[config.mk]
export PLATFORM = ihp-sg13g2
export DESIGN_NAME = dec_controller_flat
export DESIGN_NICKNAME = d
export VERILOG_FILES = /design/src/rtl/dec_controller_pkg.sv /design/src/rtl/dec_controller_if.sv /design/src/rtl/dec_frame_calc.sv /design/src/rtl/dec_controller.sv /design/src/flat_wrapper.sv
export SDC_FILE = /design/constraint.sdc
export NUM_CORES = 1
export LEC_CHECK = 0
export CORE_ASPECT_RATIO = 2
export CORE_MARGIN = 35
export CORE_UTILIZATION = 55
export DETAILED_ROUTE_END_ITERATION = 6
export DONT_BUFFER_PORTS = 1
export PLACE_DENSITY_LB_ADDON = 0.15
export SKIP_LAST_GASP = 1
export SYNTH_ARGS = -nofsm -noshare
export SYNTH_HDL_FRONTEND = slang
export SYNTH_SLANG_ARGS = --single-unit
[constraint.sdc]
create_clock -name clk -period 4.17 [get_ports clk]
set_clock_uncertainty 0.15 [all_clocks]
set_input_delay 1.251 -clock clk [delete_from_list [all_inputs] [get_ports clk]]
set_output_delay 1.251 -clock clk [all_outputs]
set_load 0.02 [all_outputs]
[src/rtl/dec_controller_pkg.sv]
// dec_controller_pkg: shared constants, the per-beat framing record and small helpers for the decoder-side beat framer.
// Latency: none (declarations only).
// Backpressure: none (declarations only).
// Contents: DEC_SYM_NUM / RS_COD_LEN / RS_MES_LEN, derived widths, DEC_REM, dec_frame_t, dec_min().
package dec_controller_pkg;

   localparam int DEC_SYM_NUM = 8;      // symbols per beat
   localparam int RS_COD_LEN  = 255;    // codeword length in symbols
   localparam int RS_MES_LEN  = 239;    // message length in symbols
   localparam int CW_IDX_W    = 16;     // codeword index counter width

   // Lanes occupied by the tail of a codeword that straddles a beat boundary.
   localparam int DEC_REM     = RS_COD_LEN % DEC_SYM_NUM;

   localparam int DEC_CNT_W   = $clog2(DEC_SYM_NUM + 1);          // lane counts 0..N
   localparam int DEC_LANE_W  = $clog2(DEC_SYM_NUM);              // lane index 0..N-1
   localparam int DEC_CTR_W   = $clog2(RS_COD_LEN);               // symbol counter 0..COD_LEN-1
   localparam int DEC_ARW_W   = $clog2(RS_COD_LEN + DEC_SYM_NUM); // wrap-free intermediates

   typedef struct packed {
      logic [DEC_CNT_W-1:0] cur_count;  // lanes continuing the codeword in progress
      logic [DEC_CNT_W-1:0] cur_mes;    // message symbols among those lanes
      logic                 cur_end;    // codeword in progress completes this beat
      logic [DEC_CNT_W-1:0] nxt_count;  // lanes opening a new codeword
      logic [DEC_CNT_W-1:0] nxt_mes;    // message symbols among those lanes
      logic                 cw_start;   // a codeword opens this beat
   } dec_frame_t;

   function automatic logic [DEC_ARW_W-1:0] dec_min(input logic [DEC_ARW_W-1:0] a,
                                                    input logic [DEC_ARW_W-1:0] b);
      return (a < b) ? a : b;
   endfunction

endpackage

[src/rtl/dec_controller_if.sv]
// dec_controller_if: beat handshake and framing-info bundle between the input register, the framer and the syndrome stage.
// Latency: none (wires only).
// Backpressure: carries in_valid/in_ready upstream and out_valid/out_ready downstream.
// Modports: slave = framer side, master = environment side. Optional DEC_RESYNC_EN adds in_sof, in_sof_lane, fra_err.
interface dec_controller_if;
   import dec_controller_pkg::*;

   logic                  in_valid;
   logic                  in_ready;
   logic                  out_valid;
   logic                  out_ready;
   logic [DEC_CNT_W-1:0]  cur_count;
   logic [DEC_CNT_W-1:0]  cur_mes;
   logic                  cur_end;
   logic [DEC_CNT_W-1:0]  nxt_count;
   logic [DEC_CNT_W-1:0]  nxt_mes;
   logic                  cw_start;
   logic [CW_IDX_W-1:0]   cw_index;
`ifdef DEC_RESYNC_EN
   logic                  in_sof;
   logic [DEC_LANE_W-1:0] in_sof_lane;
   logic                  fra_err;

   modport slave (
      input  in_valid, out_ready, in_sof, in_sof_lane,
      output in_ready, out_valid, cur_count, cur_mes, cur_end,
             nxt_count, nxt_mes, cw_start, cw_index, fra_err
   );
   modport master (
      output in_valid, out_ready, in_sof, in_sof_lane,
      input  in_ready, out_valid, cur_count, cur_mes, cur_end,
             nxt_count, nxt_mes, cw_start, cw_index, fra_err
   );
`else
   modport slave (
      input  in_valid, out_ready,
      output in_ready, out_valid, cur_count, cur_mes, cur_end,
             nxt_count, nxt_mes, cw_start, cw_index
   );
   modport master (
      output in_valid, out_ready,
      input  in_ready, out_valid, cur_count, cur_mes, cur_end,
             nxt_count, nxt_mes, cw_start, cw_index
   );
`endif

endinterface

[src/rtl/dec_frame_calc.sv]
// dec_frame_calc: maps the consumed-symbol counter (or a forced restart lane) to the beat's framing record and next counter.
// Latency: combinational.
// Backpressure: none; the caller decides when the result is committed.
// Ports: con_counter in, abort/abort_lane in (restart lanes abort_lane..N-1 as a new codeword), frame out, nxt_counter out.
module dec_frame_calc
   import dec_controller_pkg::*;
(
   input  logic [DEC_CTR_W-1:0]  con_counter,
   input  logic                  abort,
   input  logic [DEC_LANE_W-1:0] abort_lane,
   output dec_frame_t            frame,
   output logic [DEC_CTR_W-1:0]  nxt_counter
);

   localparam logic [DEC_ARW_W-1:0] N_X   = DEC_ARW_W'(DEC_SYM_NUM);
   localparam logic [DEC_ARW_W-1:0] COD_X = DEC_ARW_W'(RS_COD_LEN);
   localparam logic [DEC_ARW_W-1:0] MES_X = DEC_ARW_W'(RS_MES_LEN);

   logic [DEC_ARW_W-1:0] cnt_x;
   logic [DEC_ARW_W-1:0] rem_x;
   logic [DEC_ARW_W-1:0] cur_x;
   logic [DEC_ARW_W-1:0] nxt_x;
   logic [DEC_ARW_W-1:0] next_x;
   logic [DEC_ARW_W-1:0] mes_left;
   logic                 end_x;

   always_comb begin
      cnt_x    = DEC_ARW_W'(con_counter);
      rem_x    = COD_X - cnt_x;
      cur_x    = '0;
      nxt_x    = '0;
      next_x   = '0;
      end_x    = 1'b0;

      if (abort) begin
         // Lanes below the restart lane are discarded, never closed.
         cur_x  = DEC_ARW_W'(abort_lane);
         nxt_x  = N_X - cur_x;
         next_x = nxt_x;
      end else if (cnt_x == '0) begin
         nxt_x  = N_X;
         next_x = N_X;
      end else if (rem_x > N_X) begin
         cur_x  = N_X;
         next_x = cnt_x + N_X;
      end else begin
         // Closing beat; rem_x == N_X is the exact fit that leaves no opener.
         cur_x  = rem_x;
         end_x  = 1'b1;
         nxt_x  = N_X - rem_x;
         next_x = nxt_x;
      end

      mes_left = (!abort && (cnt_x < MES_X)) ? (MES_X - cnt_x) : '0;

      frame           = '0;
      frame.cur_count = DEC_CNT_W'(cur_x);
      frame.cur_mes   = DEC_CNT_W'(dec_min(mes_left, cur_x));
      frame.cur_end   = end_x;
      frame.nxt_count = DEC_CNT_W'(nxt_x);
      frame.nxt_mes   = DEC_CNT_W'(dec_min(nxt_x, MES_X));
      frame.cw_start  = (nxt_x != '0);
      nxt_counter     = DEC_CTR_W'(next_x);
   end

endmodule

[src/rtl/dec_controller.sv]
// dec_controller: beat-framing controller in front of the RS syndrome stage; tells it which lanes close/open codewords.
// Latency: framing registered one cycle after the beat is accepted.
// Backpressure: single output register, no skid; in_ready = !out_valid || out_ready, outputs hold while stalled.
// Ports: clk, rst (async, active-high), bus (dec_controller_if.slave). Optional macro DEC_RESYNC_EN adds in-band
// start-of-frame resync (in_sof, in_sof_lane) and the fra_err flag.
module dec_controller
   import dec_controller_pkg::*;
(
   input  logic               clk,
   input  logic               rst,
   dec_controller_if.slave    bus
);

   logic [DEC_CTR_W-1:0]  con_counter;
   logic [DEC_CTR_W-1:0]  con_counter_nxt;
   logic [CW_IDX_W-1:0]   cw_cnt;
   logic [CW_IDX_W-1:0]   cw_index_q;
   dec_frame_t            frame_d;
   dec_frame_t            frame_q;
   logic                  out_valid_q;
   logic                  in_ready_w;
   logic                  accept;
   logic                  calc_abort;
   logic [DEC_LANE_W-1:0] calc_lane;

   assign in_ready_w = !out_valid_q || bus.out_ready;
   assign accept     = bus.in_valid && in_ready_w;

`ifdef DEC_RESYNC_EN
   logic [DEC_ARW_W-1:0]  rem_x;
   logic                  sof_expected;
   logic [DEC_LANE_W-1:0] exp_lane;
   logic                  fra_err_d;
   logic                  fra_err_q;

   // A start is only legitimate at lane 0 of a fresh beat or where the
   // current codeword ends inside this beat.
   always_comb begin
      rem_x        = DEC_ARW_W'(RS_COD_LEN) - DEC_ARW_W'(con_counter);
      sof_expected = (con_counter == '0) || (rem_x < DEC_ARW_W'(DEC_SYM_NUM));
      exp_lane     = (con_counter == '0) ? '0 : DEC_LANE_W'(rem_x);
      fra_err_d    = bus.in_sof && (!sof_expected || (bus.in_sof_lane != exp_lane));
   end

   assign calc_abort  = fra_err_d;
   assign calc_lane   = bus.in_sof_lane;
   assign bus.fra_err = fra_err_q;

   always_ff @(posedge clk or posedge rst) begin
      if (rst) begin
         fra_err_q <= 1'b0;
      end else if (accept) begin
         fra_err_q <= fra_err_d;
      end
   end
`else
   assign calc_abort = 1'b0;
   assign calc_lane  = '0;
`endif

   dec_frame_calc u_frame_calc (
      .con_counter (con_counter),
      .abort       (calc_abort),
      .abort_lane  (calc_lane),
      .frame       (frame_d),
      .nxt_counter (con_counter_nxt)
   );

   always_ff @(posedge clk or posedge rst) begin
      if (rst) begin
         con_counter <= '0;
         cw_cnt      <= '0;
         cw_index_q  <= '0;
         frame_q     <= '0;
         out_valid_q <= 1'b0;
      end else if (accept) begin
         con_counter <= con_counter_nxt;
         // Reported index is the codeword closing (or in progress) in this beat.
         cw_index_q  <= cw_cnt;
         cw_cnt      <= cw_cnt + CW_IDX_W'(frame_d.cur_end);
         frame_q     <= frame_d;
         out_valid_q <= 1'b1;
      end else if (bus.out_ready) begin
         out_valid_q <= 1'b0;
      end
   end

   assign bus.in_ready  = in_ready_w;
   assign bus.out_valid = out_valid_q;
   assign bus.cur_count = frame_q.cur_count;
   assign bus.cur_mes   = frame_q.cur_mes;
   assign bus.cur_end   = frame_q.cur_end;
   assign bus.nxt_count = frame_q.nxt_count;
   assign bus.nxt_mes   = frame_q.nxt_mes;
   assign bus.cw_start  = frame_q.cw_start;
   assign bus.cw_index  = cw_index_q;

endmodule
[src/flat_wrapper.sv]
// flat-port wrapper written by rule: the top's interface ports become plain ports
module dec_controller_flat import dec_controller_pkg::*;
  (clk, rst, bus_in_valid, bus_out_ready, bus_in_ready, bus_out_valid, bus_cur_count, bus_cur_mes, bus_cur_end, bus_nxt_count, bus_nxt_mes, bus_cw_start, bus_cw_index);
  dec_controller_if bus_i ();
  input  logic clk;
  input  logic rst;
  input wire logic [$bits(bus_i.in_valid)-1:0] bus_in_valid;
  input wire logic [$bits(bus_i.out_ready)-1:0] bus_out_ready;
  output wire logic [$bits(bus_i.in_ready)-1:0] bus_in_ready;
  output wire logic [$bits(bus_i.out_valid)-1:0] bus_out_valid;
  output wire logic [$bits(bus_i.cur_count)-1:0] bus_cur_count;
  output wire logic [$bits(bus_i.cur_mes)-1:0] bus_cur_mes;
  output wire logic [$bits(bus_i.cur_end)-1:0] bus_cur_end;
  output wire logic [$bits(bus_i.nxt_count)-1:0] bus_nxt_count;
  output wire logic [$bits(bus_i.nxt_mes)-1:0] bus_nxt_mes;
  output wire logic [$bits(bus_i.cw_start)-1:0] bus_cw_start;
  output wire logic [$bits(bus_i.cw_index)-1:0] bus_cw_index;
  assign bus_i.in_valid = bus_in_valid;
  assign bus_i.out_ready = bus_out_ready;
  assign bus_in_ready = bus_i.in_ready;
  assign bus_out_valid = bus_i.out_valid;
  assign bus_cur_count = bus_i.cur_count;
  assign bus_cur_mes = bus_i.cur_mes;
  assign bus_cur_end = bus_i.cur_end;
  assign bus_nxt_count = bus_i.nxt_count;
  assign bus_nxt_mes = bus_i.nxt_mes;
  assign bus_cw_start = bus_i.cw_start;
  assign bus_cw_index = bus_i.cw_index;
  dec_controller u_core (.clk(clk), .rst(rst), .bus(bus_i));
endmodule
**Word level (Yosys, flattened, before mapping)**

Cells that the tools add are included.

- Add/sub/neg operators: 5
- $lt $le $gt $ge: 4
- Muxes and demuxes: 13
- Reductions and logical operators: 6

Operators by type and width:

| cell | number |
|---|---|
| $mux 9 | 5 |
| $sub 8x8->9 const A | 2 |
| $add 16x1->16 | 1 |
| $mux 8 | 2 |
| $gt 9x4->1 const B | 1 |
| $lt 9x8->1 const B | 1 |
| $lt 9x9->1 | 1 |
| $reduce_bool 9->1 | 1 |
| $sub 4x9->9 const A | 1 |
| $add 8x4->8 const B | 1 |
| $logic_not 8->1 | 1 |
| $lt 8x8->1 const B | 1 |
| $mux 4 | 2 |
| $mux 1 | 4 |
| $reduce_bool 2->1 | 1 |
| $logic_and 1x1->1 | 1 |
| $logic_not 1->1 | 1 |
| $logic_or 1x1->1 | 1 |

- Flip-flop bits (word level): 59
- Bits of input ports: 4
- Output and inout port bits: 36
- Logic and storage cells: 38

**Longest topological paths before layout**

Gate-level depths: netlist of run 1.

- Depth in word-level cells: 6
- Gate-level depth with buffers: 7
- Mapped depth without buffers: 4

**Hierarchy**

From an unflattened synthesis of run 1, not the netlist that was laid out.

- Cells, all modules: 236
- Area, all modules: 5,107.5 um^2

By module, submodules not included:

| module | instances | cells an instance | area an instance (um^2) | sequential area each (um^2) |
|---|---|---|---|---|
| dec_controller | 1 | 155 | 4,307.4 | 2,890.3 |
| dec_frame_calc | 1 | 81 | 800.1 | 0.0 |

**Worst setup path after synthesis of run 1**

OpenSTA, ideal clock, no wires.

- Path type: input port to output port
- Start point: input port bus_out_ready
- End point: output port bus_in_ready
- Arrival time: 1.474 ns
- Data required time: 2.769 ns
- Path slack: 1.295 ns
- Stages: 2
- Path buffers: 1
- Path through: nand2b_1 buf_1

- Cells in the longest elaborated chain, start to end: 1

RTL lines:

| item | line | text |
|---|---|---|
| start: declaration | flat_wrapper.sv:8 | `input wire logic [$bits(bus_i.out_ready)-1:0] bus_out_ready;` |
| $logic_or 1x1->1 | dec_controller.sv:26 | `assign in_ready_w = !out_valid_q \|\| bus.out_ready;` |
| end: declaration | flat_wrapper.sv:9 | `output wire logic [$bits(bus_i.in_ready)-1:0] bus_in_ready;` |

Every way passes these cells.

**Worst setup path in the final report of run 1**

Same ends and word-level chain as after synthesis.

==> run metrics, run 1 <==
ys flop type dfrbpq_1; final setup fails 0; antenna-violating nets left 0; Die W 134 um; Synth top area share 0.594; global-route wire length before repair 11900 um; final global-route overflow total 0; Sw Ratio 0.213; Hold Path End u_core.cw_cnt[15]; status finished, final reports clean; Hold Path Class reg -> reg; worst r2r src u_core.bus.out_valid; Worst Path Buf+Inv 0; Worst Min Path Start u_core.cw_cnt[15]; crit-path max FO 8; gp weighted congestion 0.490; post_cts resized 0; n_diodes 0; FMAX 340 MHz; ranking of synthesized cells by area dfrbpq_1 (59%), mux2_1 (6.9%), xnor2_1 (6.8%), nand3_1 (3.5%), nand4_1 (3.4%); GR Layer Usage Metal3 0.0586; wirelength, routed 7790 um; top-count cell post-synth dfrbpq_1; hpwl dp 6160 um; area delta synth->final 1.55%; Yosys top cell by area dfrbpq_1; reg-to-reg endpoint u_core.bus.cw_index[8]; Crit Path Category in -> out; Die Area 26400 sq um; Tapcell Cnt 0; VDD IR max 0.00163 V; leak pwr 0.215 uW; DRC 0; initial drt markers 113; GR Util Metal4 0; first-pass iteration count of the detailed router 4; aggregate negative setup slack 0 ps; Die H 197 um; Port-buffer cells 0; Vias 1614; wire per inst 34.6 um; layout cell share with drive strength beyond 1 0.0400; R2R Setup Slk 2380 ps; switching power of the nets 251 uW; Fin. Hold Viols 0; clock latency on the worst-skew pair 230 ps; min Tclk post-route 2940 ps; CP Launch Type primary input; max-fanout violation count 0; CP peak stage delay 290 ps; Yosys warnings 1; Fin Hold WS 148 ps; vias in the first global route 1610; initial antenna violation count 0; Layout Nets 229; Crit path max-delay family simple AND/OR/NAND/NOR gates; RSZ-0062 raised after global routing false; syn nets 217; Distinct cells, synth 27; Synth Instances 213; CTS tree built; Tcrit/Tclk final 0.706; Worst-Margin Slew 340 ps; sequential fraction of design power 0.737; pin count of the biggest net entering global routing 9; Overall Global Routing Usage 0.0418; power density over the cells 261 nW/um^2; hold path depth 1; combinational power share 0.108; clk slew on worst S/H paths 50 ps; Starting Density 0.581; critical path endpoint category output port; clock sinks 54; slowest CP cell nand2b_1; Max Cap Viol 0; CTS buffer count 9; clk buf depth 2; Std-Cell Core Area 7660 sq um; Max Slew Vio Count 0; #FFs+latches synth 54; layer with the highest usage Metal2; crit-path cells nand2b_1; Site Rows 32; # IOs 40; Place WS 1210 ps; cts hold-fix bufs 0; Seq/Total Area, Yosys 0.594; syn avg cell area 20.9 sq um; Internal 930 uW; Slew headroom 0.865; clock root buffer buf_4; final setup margin 1230 ps; WP data required 2770 ps; clock share of power 0.155; R2R cell count 5; most frequent cells after synthesis dfrbpq_1 (54), xnor2_1 (21), mux2_1 (17), nand3_1 (17), nand4_1 (14); mapped cell area 4450 sq um; vias per inst 7.17; GR Metal2 Demand/Resource 0.114; post-CTS setup buffer count 0; CTS H-tree depth 3; crit path DAT 1540 ps
[routing by layer]
metal / routed length, um / up-vias
Metal1: - / 806
Metal2: 4360 / 768
Metal3: 3200 / 40
Metal4: 228 / 0
Metal5: 0 / -
[cell type report]
| type | instances | area (sq um) |
|---|---|---|
| clock buffer | 9 | 131 |
| clock inverter | 2 | 10.9 |
| fill | 402 | 3140 |
| inverter | 11 | 59.9 |
| multi-input combinational | 132 | 1550 |
| sequential | 54 | 2650 |
| timing repair buffer | 17 | 123 |
[layout by cell type (no fill, tap or decap), types with 2 or more instances in the layout]
cell / synthesis / layout
dfrbpq_1: 54 / 54
xnor2_1: 21 / 21
mux2_1: 17 / 17
nand3_1: 17 / 17
buf_1: 11 / 17
nand4_1: 14 / 14
inv_1: 11 / 13
and2_1: 10 / 10
buf_4: 1 / 9
nand2_1: 8 / 8
nor2_1: 7 / 7
a21o_1: 6 / 6
nor3_1: 5 / 5
o21ai_1: 5 / 5
a221oi_1: 4 / 4
nor4_1: 4 / 4
xor2_1: 3 / 3
nand2b_1: 2 / 2
and4_1: 2 / 2
a21oi_1: 2 / 2
a22oi_1: 2 / 2
[worst max-delay path by stage]
stage,to,from,cells after the start,slack (ps)
2_1_floorplan,bus_in_ready,bus_out_ready,2,1300
3_3_place_gp,bus_in_ready,bus_out_ready,1,1220
3_5_place_dp,bus_in_ready,bus_out_ready,1,1210
4_1_cts,bus_in_ready,bus_out_ready,1,1210
5_1_grt,bus_in_ready,bus_out_ready,1,1180
6_report,bus_in_ready,bus_out_ready,1,1230
[state kept, by name (all words and copies together) (netlist names)]
| register | count |
|---|---|
| u_core.bus.cur_end | 1 |
| u_core.bus.nxt_mes | 4 |
| u_core.bus.cw_start | 1 |
| u_core.bus.cw_index | 16 |
| u_core.cw_cnt | 16 |
| u_core.bus.cur_count | 3 |
| u_core.bus.cur_mes | 4 |
| u_core.bus.out_valid | 1 |
| u_core.con_counter | 8 |
[cells by family after synthesis]
family / count (synthesis) / share of synthesized area
muxes: 17 / 0.0692
DFF: 54 / 0.594
xor gates and xnor gates: 24 / 0.0782
AOI/OAI and AO/OA: 19 / 0.0493
buffers and inverters: 27 / 0.0574
and+or+nand+nor: 72 / 0.152
[per-stage QoR]
stage / std cells / area [sq um] / utilization / total power, uW
3_5_place_dp: 214 / 4380 / 0.572 / 1010
6_report: 225 / 4520 / 0.590 / 1180
5_1_grt: 225 / 4520 / 0.590 / 1230
3_3_place_gp: 214 / 4380 / 0.572 / 1000
4_1_cts: 225 / 4520 / 0.590 / 1190
2_1_floorplan: 213 / 4450 / - / 992
[power by group through the flow]
stage / sequential [uW] / combinational (uW) / clock [uW]
finish: 871 / 127 / 183
global route: 882 / 142 / 207
CTS: 873 / 127 / 190
detailed placement: 882 / 127 / 0
global placement: 881 / 120 / 0
floorplan: 854 / 138 / 0
Note: power is estimated with default switching activity, not from simulation.
==> run 2, diff against run 1 <==
--- a/config.mk
+++ b/config.mk
@@ -7,7 +7,7 @@
 export LEC_CHECK = 0
 export CORE_ASPECT_RATIO = 2
 export CORE_MARGIN = 35
-export CORE_UTILIZATION = 55
+export CORE_UTILIZATION = 54
 export DETAILED_ROUTE_END_ITERATION = 6
 export DONT_BUFFER_PORTS = 1
 export PLACE_DENSITY_LB_ADDON = 0.15
==> constraint.sdc (replaced) <==
create_clock -name clk -period 2.4 [get_ports clk]
set_clock_uncertainty 0.15 [all_clocks]
set_input_delay 0.72 -clock clk [delete_from_list [all_inputs] [get_ports clk]]
set_output_delay 0.72 -clock clk [all_outputs]
set_load 0.02 [all_outputs]
==> run metrics, run 2 (synthesized netlist as in run 1, its figures left out) <==
hpwl dp 6380 um; R2R Setup Slk 660 ps; non-filler cells, final 226; Worst Min Path Start u_core.cw_cnt[15]; hold path depth 1; Site Rows 33; final setup margin 539 ps; vias in the first global route 1631; Inst Count DP 215; most frequent cells in the layout dfrbpq_1 (54), xnor2_1 (21), mux2_1 (17), nand3_1 (17), buf_1 (15); wirelength, routed 8070 um; min Tclk post-route 1860 ps; CTS H-tree depth 3; Layout Nets 230; critical path endpoint category output port; most common cell after layout, fill and taps aside dfrbpq_1; CTS buffer count 9; R2R cell count 5; antenna-violating nets left 0; WL Metal2 4380 um; initial drt markers 105; CTS tree built; post-CTS setup buffer count 0; routed wl Metal3 3350 um; wire per inst 35.7 um; CP Launch Type primary input; clk slew on worst S/H paths 50 ps; Worst-Margin Slew 461 ps; Tcrit/Tclk final 0.775; reg-to-reg endpoint u_core.cw_cnt[9]; layout cell share with drive strength beyond 1 0.0531; Fin. Hold Viols 0; Fin Hold WS 150 ps; clock latency on the worst-skew pair 230 ps; Top Layer Used Metal4; RSZ-0062 raised after global routing false; crit path DAT 990 ps; slowest CP cell nand2b_1; Hold Path End u_core.cw_cnt[15]; pin count of the biggest net entering global routing 9; status finished, final reports clean; aggregate negative setup slack 0 ps; crit-path cells nand2b_1; Tapcell Cnt 0; clk buf depth 2; fill count 409; crit path launch bus_out_ready; leak pwr 0.235 uW; Vias 1666; Starting Density 0.559; vias per inst 7.37; CP peak stage delay 270 ps; Std-Cell Core Area 7960 sq um; # IOs 40; clock sinks 54; clock root buffer buf_4; Crit path max-delay family simple AND/OR/NAND/NOR gates; initial antenna violation count 0; crit-path max FO 8; power density over the cells 455 nW/um^2; global-route wire length before repair 12100 um; worst r2r src u_core.con_counter[1]; Worst Path Buf+Inv 0; Max Slew Vio Count 0; Crit Path Category in -> out; max-fanout violation count 0; area delta synth->final 1.83%; n_diodes 0; final setup fails 0; cts hold-fix bufs 0; Port-buffer cells 0; WP data required 1530 ps; DRC 0; Max Cap Viol 0; Routed Metal4 length 340 um; VDD IR max 0.00527 V; Hold Path Class reg -> reg; FMAX 537 MHz; gp weighted congestion 0.506; Slew headroom 0.816; final global-route overflow total 0; Overall Global Routing Usage 0.0425; Die H 198 um; Die W 134 um; Place WS 382 ps; first-pass iteration count of the detailed router 4; overall power 2060 uW; post_cts resized 0; Die Area 26600 sq um
[run 2: cell types whose count changed in the layout (fill, tap and decap cells not counted)]
cell   delta
buf_1     -2
buf_2     +3
[run 2: metal layers]
metal	vias up	track usage
Metal5	-	0
Metal4	0	0.00255
Metal3	69	0.0607
Metal2	785	0.112
Metal1	812	-
[run 2: report_power, final]
part / switching, uW / internal, uW / total (uW)
Clock: 183 / 141 / 324
Combinational: 125 / 99.6 / 225
Sequential: 139 / 1380 / 1520
[run 2: cell type report]
type | instances | area [sq um] | share of cell area
clock buffers | 9 | 131 | 0.0288
clock inverters | 2 | 10.9 | 0.00240
inverters | 11 | 59.9 | 0.0132
multi-input cells | 132 | 1550 | 0.342
flip-flops and latches | 54 | 2650 | 0.583
repair buffers | 18 | 136 | 0.0300
[run 2: per-stage QoR]
| step | utilization | area (sq um) |
|---|---|---|
| floorplan | - | 4450 |
| global placement | 0.552 | 4390 |
| detailed placement | 0.552 | 4390 |
| CTS | 0.570 | 4540 |
| global route | 0.570 | 4540 |
| finish | 0.570 | 4540 |
[run 2: worst max-delay path by stage]
| stage | depth (start not counted) | slack, ps | to |
|---|---|---|---|
| final | 1 | 540 | bus_in_ready |
| after global routing | 1 | 500 | bus_in_ready |
| after CTS | 1 | 530 | bus_in_ready |
| after detailed placement | 6 | 380 | u_core.bus.nxt_mes[2] |
| after global placement | 5 | 410 | u_core.cw_cnt[12] |
| after floorplan | 1 | 380 | u_core.bus.cur_count[1] |
==> run 3, diff against run 2 <==
--- a/config.mk
+++ b/config.mk
@@ -5,9 +5,10 @@
 export SDC_FILE = /design/constraint.sdc
 export NUM_CORES = 1
 export LEC_CHECK = 0
+export ABC_AREA = 1
 export CORE_ASPECT_RATIO = 2
 export CORE_MARGIN = 35
-export CORE_UTILIZATION = 54
+export CORE_UTILIZATION = 55
 export DETAILED_ROUTE_END_ITERATION = 6
 export DONT_BUFFER_PORTS = 1
 export PLACE_DENSITY_LB_ADDON = 0.15
==> constraint.sdc (replaced) <==
create_clock -name clk -period 1.8 [get_ports clk]
set_clock_uncertainty 0.15 [all_clocks]
set_input_delay 0.54 -clock clk [delete_from_list [all_inputs] [get_ports clk]]
set_output_delay 0.54 -clock clk [all_outputs]
set_load 0.02 [all_outputs]
==> run metrics, run 3 <==
post-CTS setup buffer count 0; cts hold-fix bufs 0; status finished, final reports clean; Post-Route Utilization 0.598; syn avg cell area 17.6 sq um; global-route wire length before repair 11100 um; Die Area 25700 sq um; CTS H-tree depth 3; Site Rows 32; VDD IR max 0.00422 V; # IOs 40; Crit Path Category reg -> reg; CP Launch Type register; Slew headroom 0.884; overall power 2850 uW; Tapcell Cnt 0; pin count of the biggest net entering global routing 9; hpwl dp 5870 um; wirelength, routed 7250 um; post_cts resized 0; Distinct cells, synth 22; top-count cell post-synth dfrbpq_1; mapped cell area 4250 sq um; Max Slew Vio Count 0; WP data required 1760 ps; Routed Metal4 length 214 um; Post-Place Cell Area 4340 sq um; vias per inst 6.16; most frequent cells in the layout dfrbpq_1 (54), nand2_1 (42), inv_1 (37), o21ai_1 (20), buf_1 (17); Tcrit/Tclk final 0.840; Yosys top cell by area dfrbpq_1; Synth Instances 241; Die H 194 um; antenna-violating nets left 0; Max Cap Viol 0; CTS buffer count 9; crit path DAT 1470 ps; Fin. Hold Viols 0; gp weighted congestion 0.478; final setup fails 0; layer with the highest usage Metal2; layout cell share with drive strength beyond 1 0.0722; clock root buffer buf_4; syn nets 245; #FFs+latches synth 54; Starting Density 0.568; GR Metal2 Demand/Resource 0.117; clock latency on the worst-skew pair 230 ps; final global-route overflow total 0; clk slew on worst S/H paths 50 ps; routed wl Metal3 2740 um; ys flop type dfrbpq_1; GR Util Metal4 0; initial drt markers 90; aggregate negative setup slack 0 ps; Layout Nets 267; Seq/Total Area, Yosys 0.622; FMAX 661 MHz; clk buf depth 2; Overall Global Routing Usage 0.0404; crit-path max FO 5; CTS tree built; Hold Path Class reg -> reg; clock sinks 54; Worst-Margin Slew 290 ps; Fin Hold WS 136 ps; GR Layer Usage Metal3 0.0522; RSZ-0062 raised after global routing false; area delta synth->final 5.38%; WL Metal2 4300 um; DRC 0; most frequent cells after synthesis dfrbpq_1 (54), nand2_1 (42), inv_1 (36), o21ai_1 (20), nand3_1 (13); Vias 1620; wire per inst 27.6 um; Std-Cell Core Area 7490 sq um; ranking of synthesized cells by area dfrbpq_1 (62%), nand2_1 (7.2%), inv_1 (4.6%), o21ai_1 (4.3%), xnor2_1 (3.4%); Port-buffer cells 0; most common cell after layout, fill and taps aside dfrbpq_1; initial antenna violation count 0; max-fanout violation count 0; min Tclk post-route 1510 ps; critical path endpoint category register; Yosys warnings 1; final instance area 4480 sq um; power density over the cells 636 nW/um^2; first-pass iteration count of the detailed router 4; Synth top area share 0.622; Die W 132 um; n_diodes 0; leak pwr 0.204 uW; vias in the first global route 1620
[run 3: changes by cell type in the layout (fill, tap and decap cells not counted), moves of 11 or more]
cell | previous run | this run
inv_1 | 13 | 37
mux2_1 | 17 | 4
nand2_1 | 8 | 42
nand4_1 | 14 | 1
o21ai_1 | 5 | 20
xnor2_1 | 21 | 10
[run 3: cell type report]
class	count	area, sq um
Sequential cell	54	2650
Clock buffer	9	131
Inverter	38	212
Fill cell	410	3010
Clock inverter	2	10.9
Multi-Input combinational cell	139	1310
Timing Repair Buffer	21	174
[run 3: layer usage]
layer / vias to the layer above / share of wire
Metal5: - / 0
Metal4: 0 / 0.030
Metal3: 30 / 0.38
Metal2: 734 / 0.59
Metal1: 856 / -
[run 3: cell families after synthesis]
group           count (synthesis)  synth area share
buf+inv                        48            0.0704
xor+xnor                       10            0.0341
compound gates                 39            0.0892
flops                          54             0.622
mux                             4            0.0171
simple gates                   86             0.167
[run 3: worst paths after layout]
kind / startpoint / to / slack [ps] / depth (start not counted)
worst min-delay path: u_core.cw_cnt[10] / u_core.cw_cnt[10] / 140 / 1
max in group asynchronous: rst / u_core.cw_cnt[7] / 750 / 3
worst max register to register: u_core.con_counter[1] / u_core.cw_cnt[14] / 290 / 6
worst max-delay path: u_core.con_counter[1] / u_core.cw_cnt[14] / 290 / 6
min in group asynchronous: rst / u_core.bus.cur_count[2] / 370 / 1
worst min register to register: u_core.cw_cnt[10] / u_core.cw_cnt[10] / 140 / 1
[run 3: per-stage QoR]
stage               instances  setup WS, ps
global route              263           145
floorplan                 241           211
detailed placement        252           212
CTS                       263           275
global placement          252           225
finish                    263           287
[run 3: critical path, stage by stage (launching register included)]
cell	delay [ps]
dfrbpq_1	240
nand3_1	180
nand2_1	100
nand3_1	220
nor3_2	210
nand3_1	170
xnor2_1	120
[run 3: power breakdown]
group          switching, uW  internal (uW)  total, uW
sequential               193           1900       2100
clock                    238            188        426
combinational            201            129        329
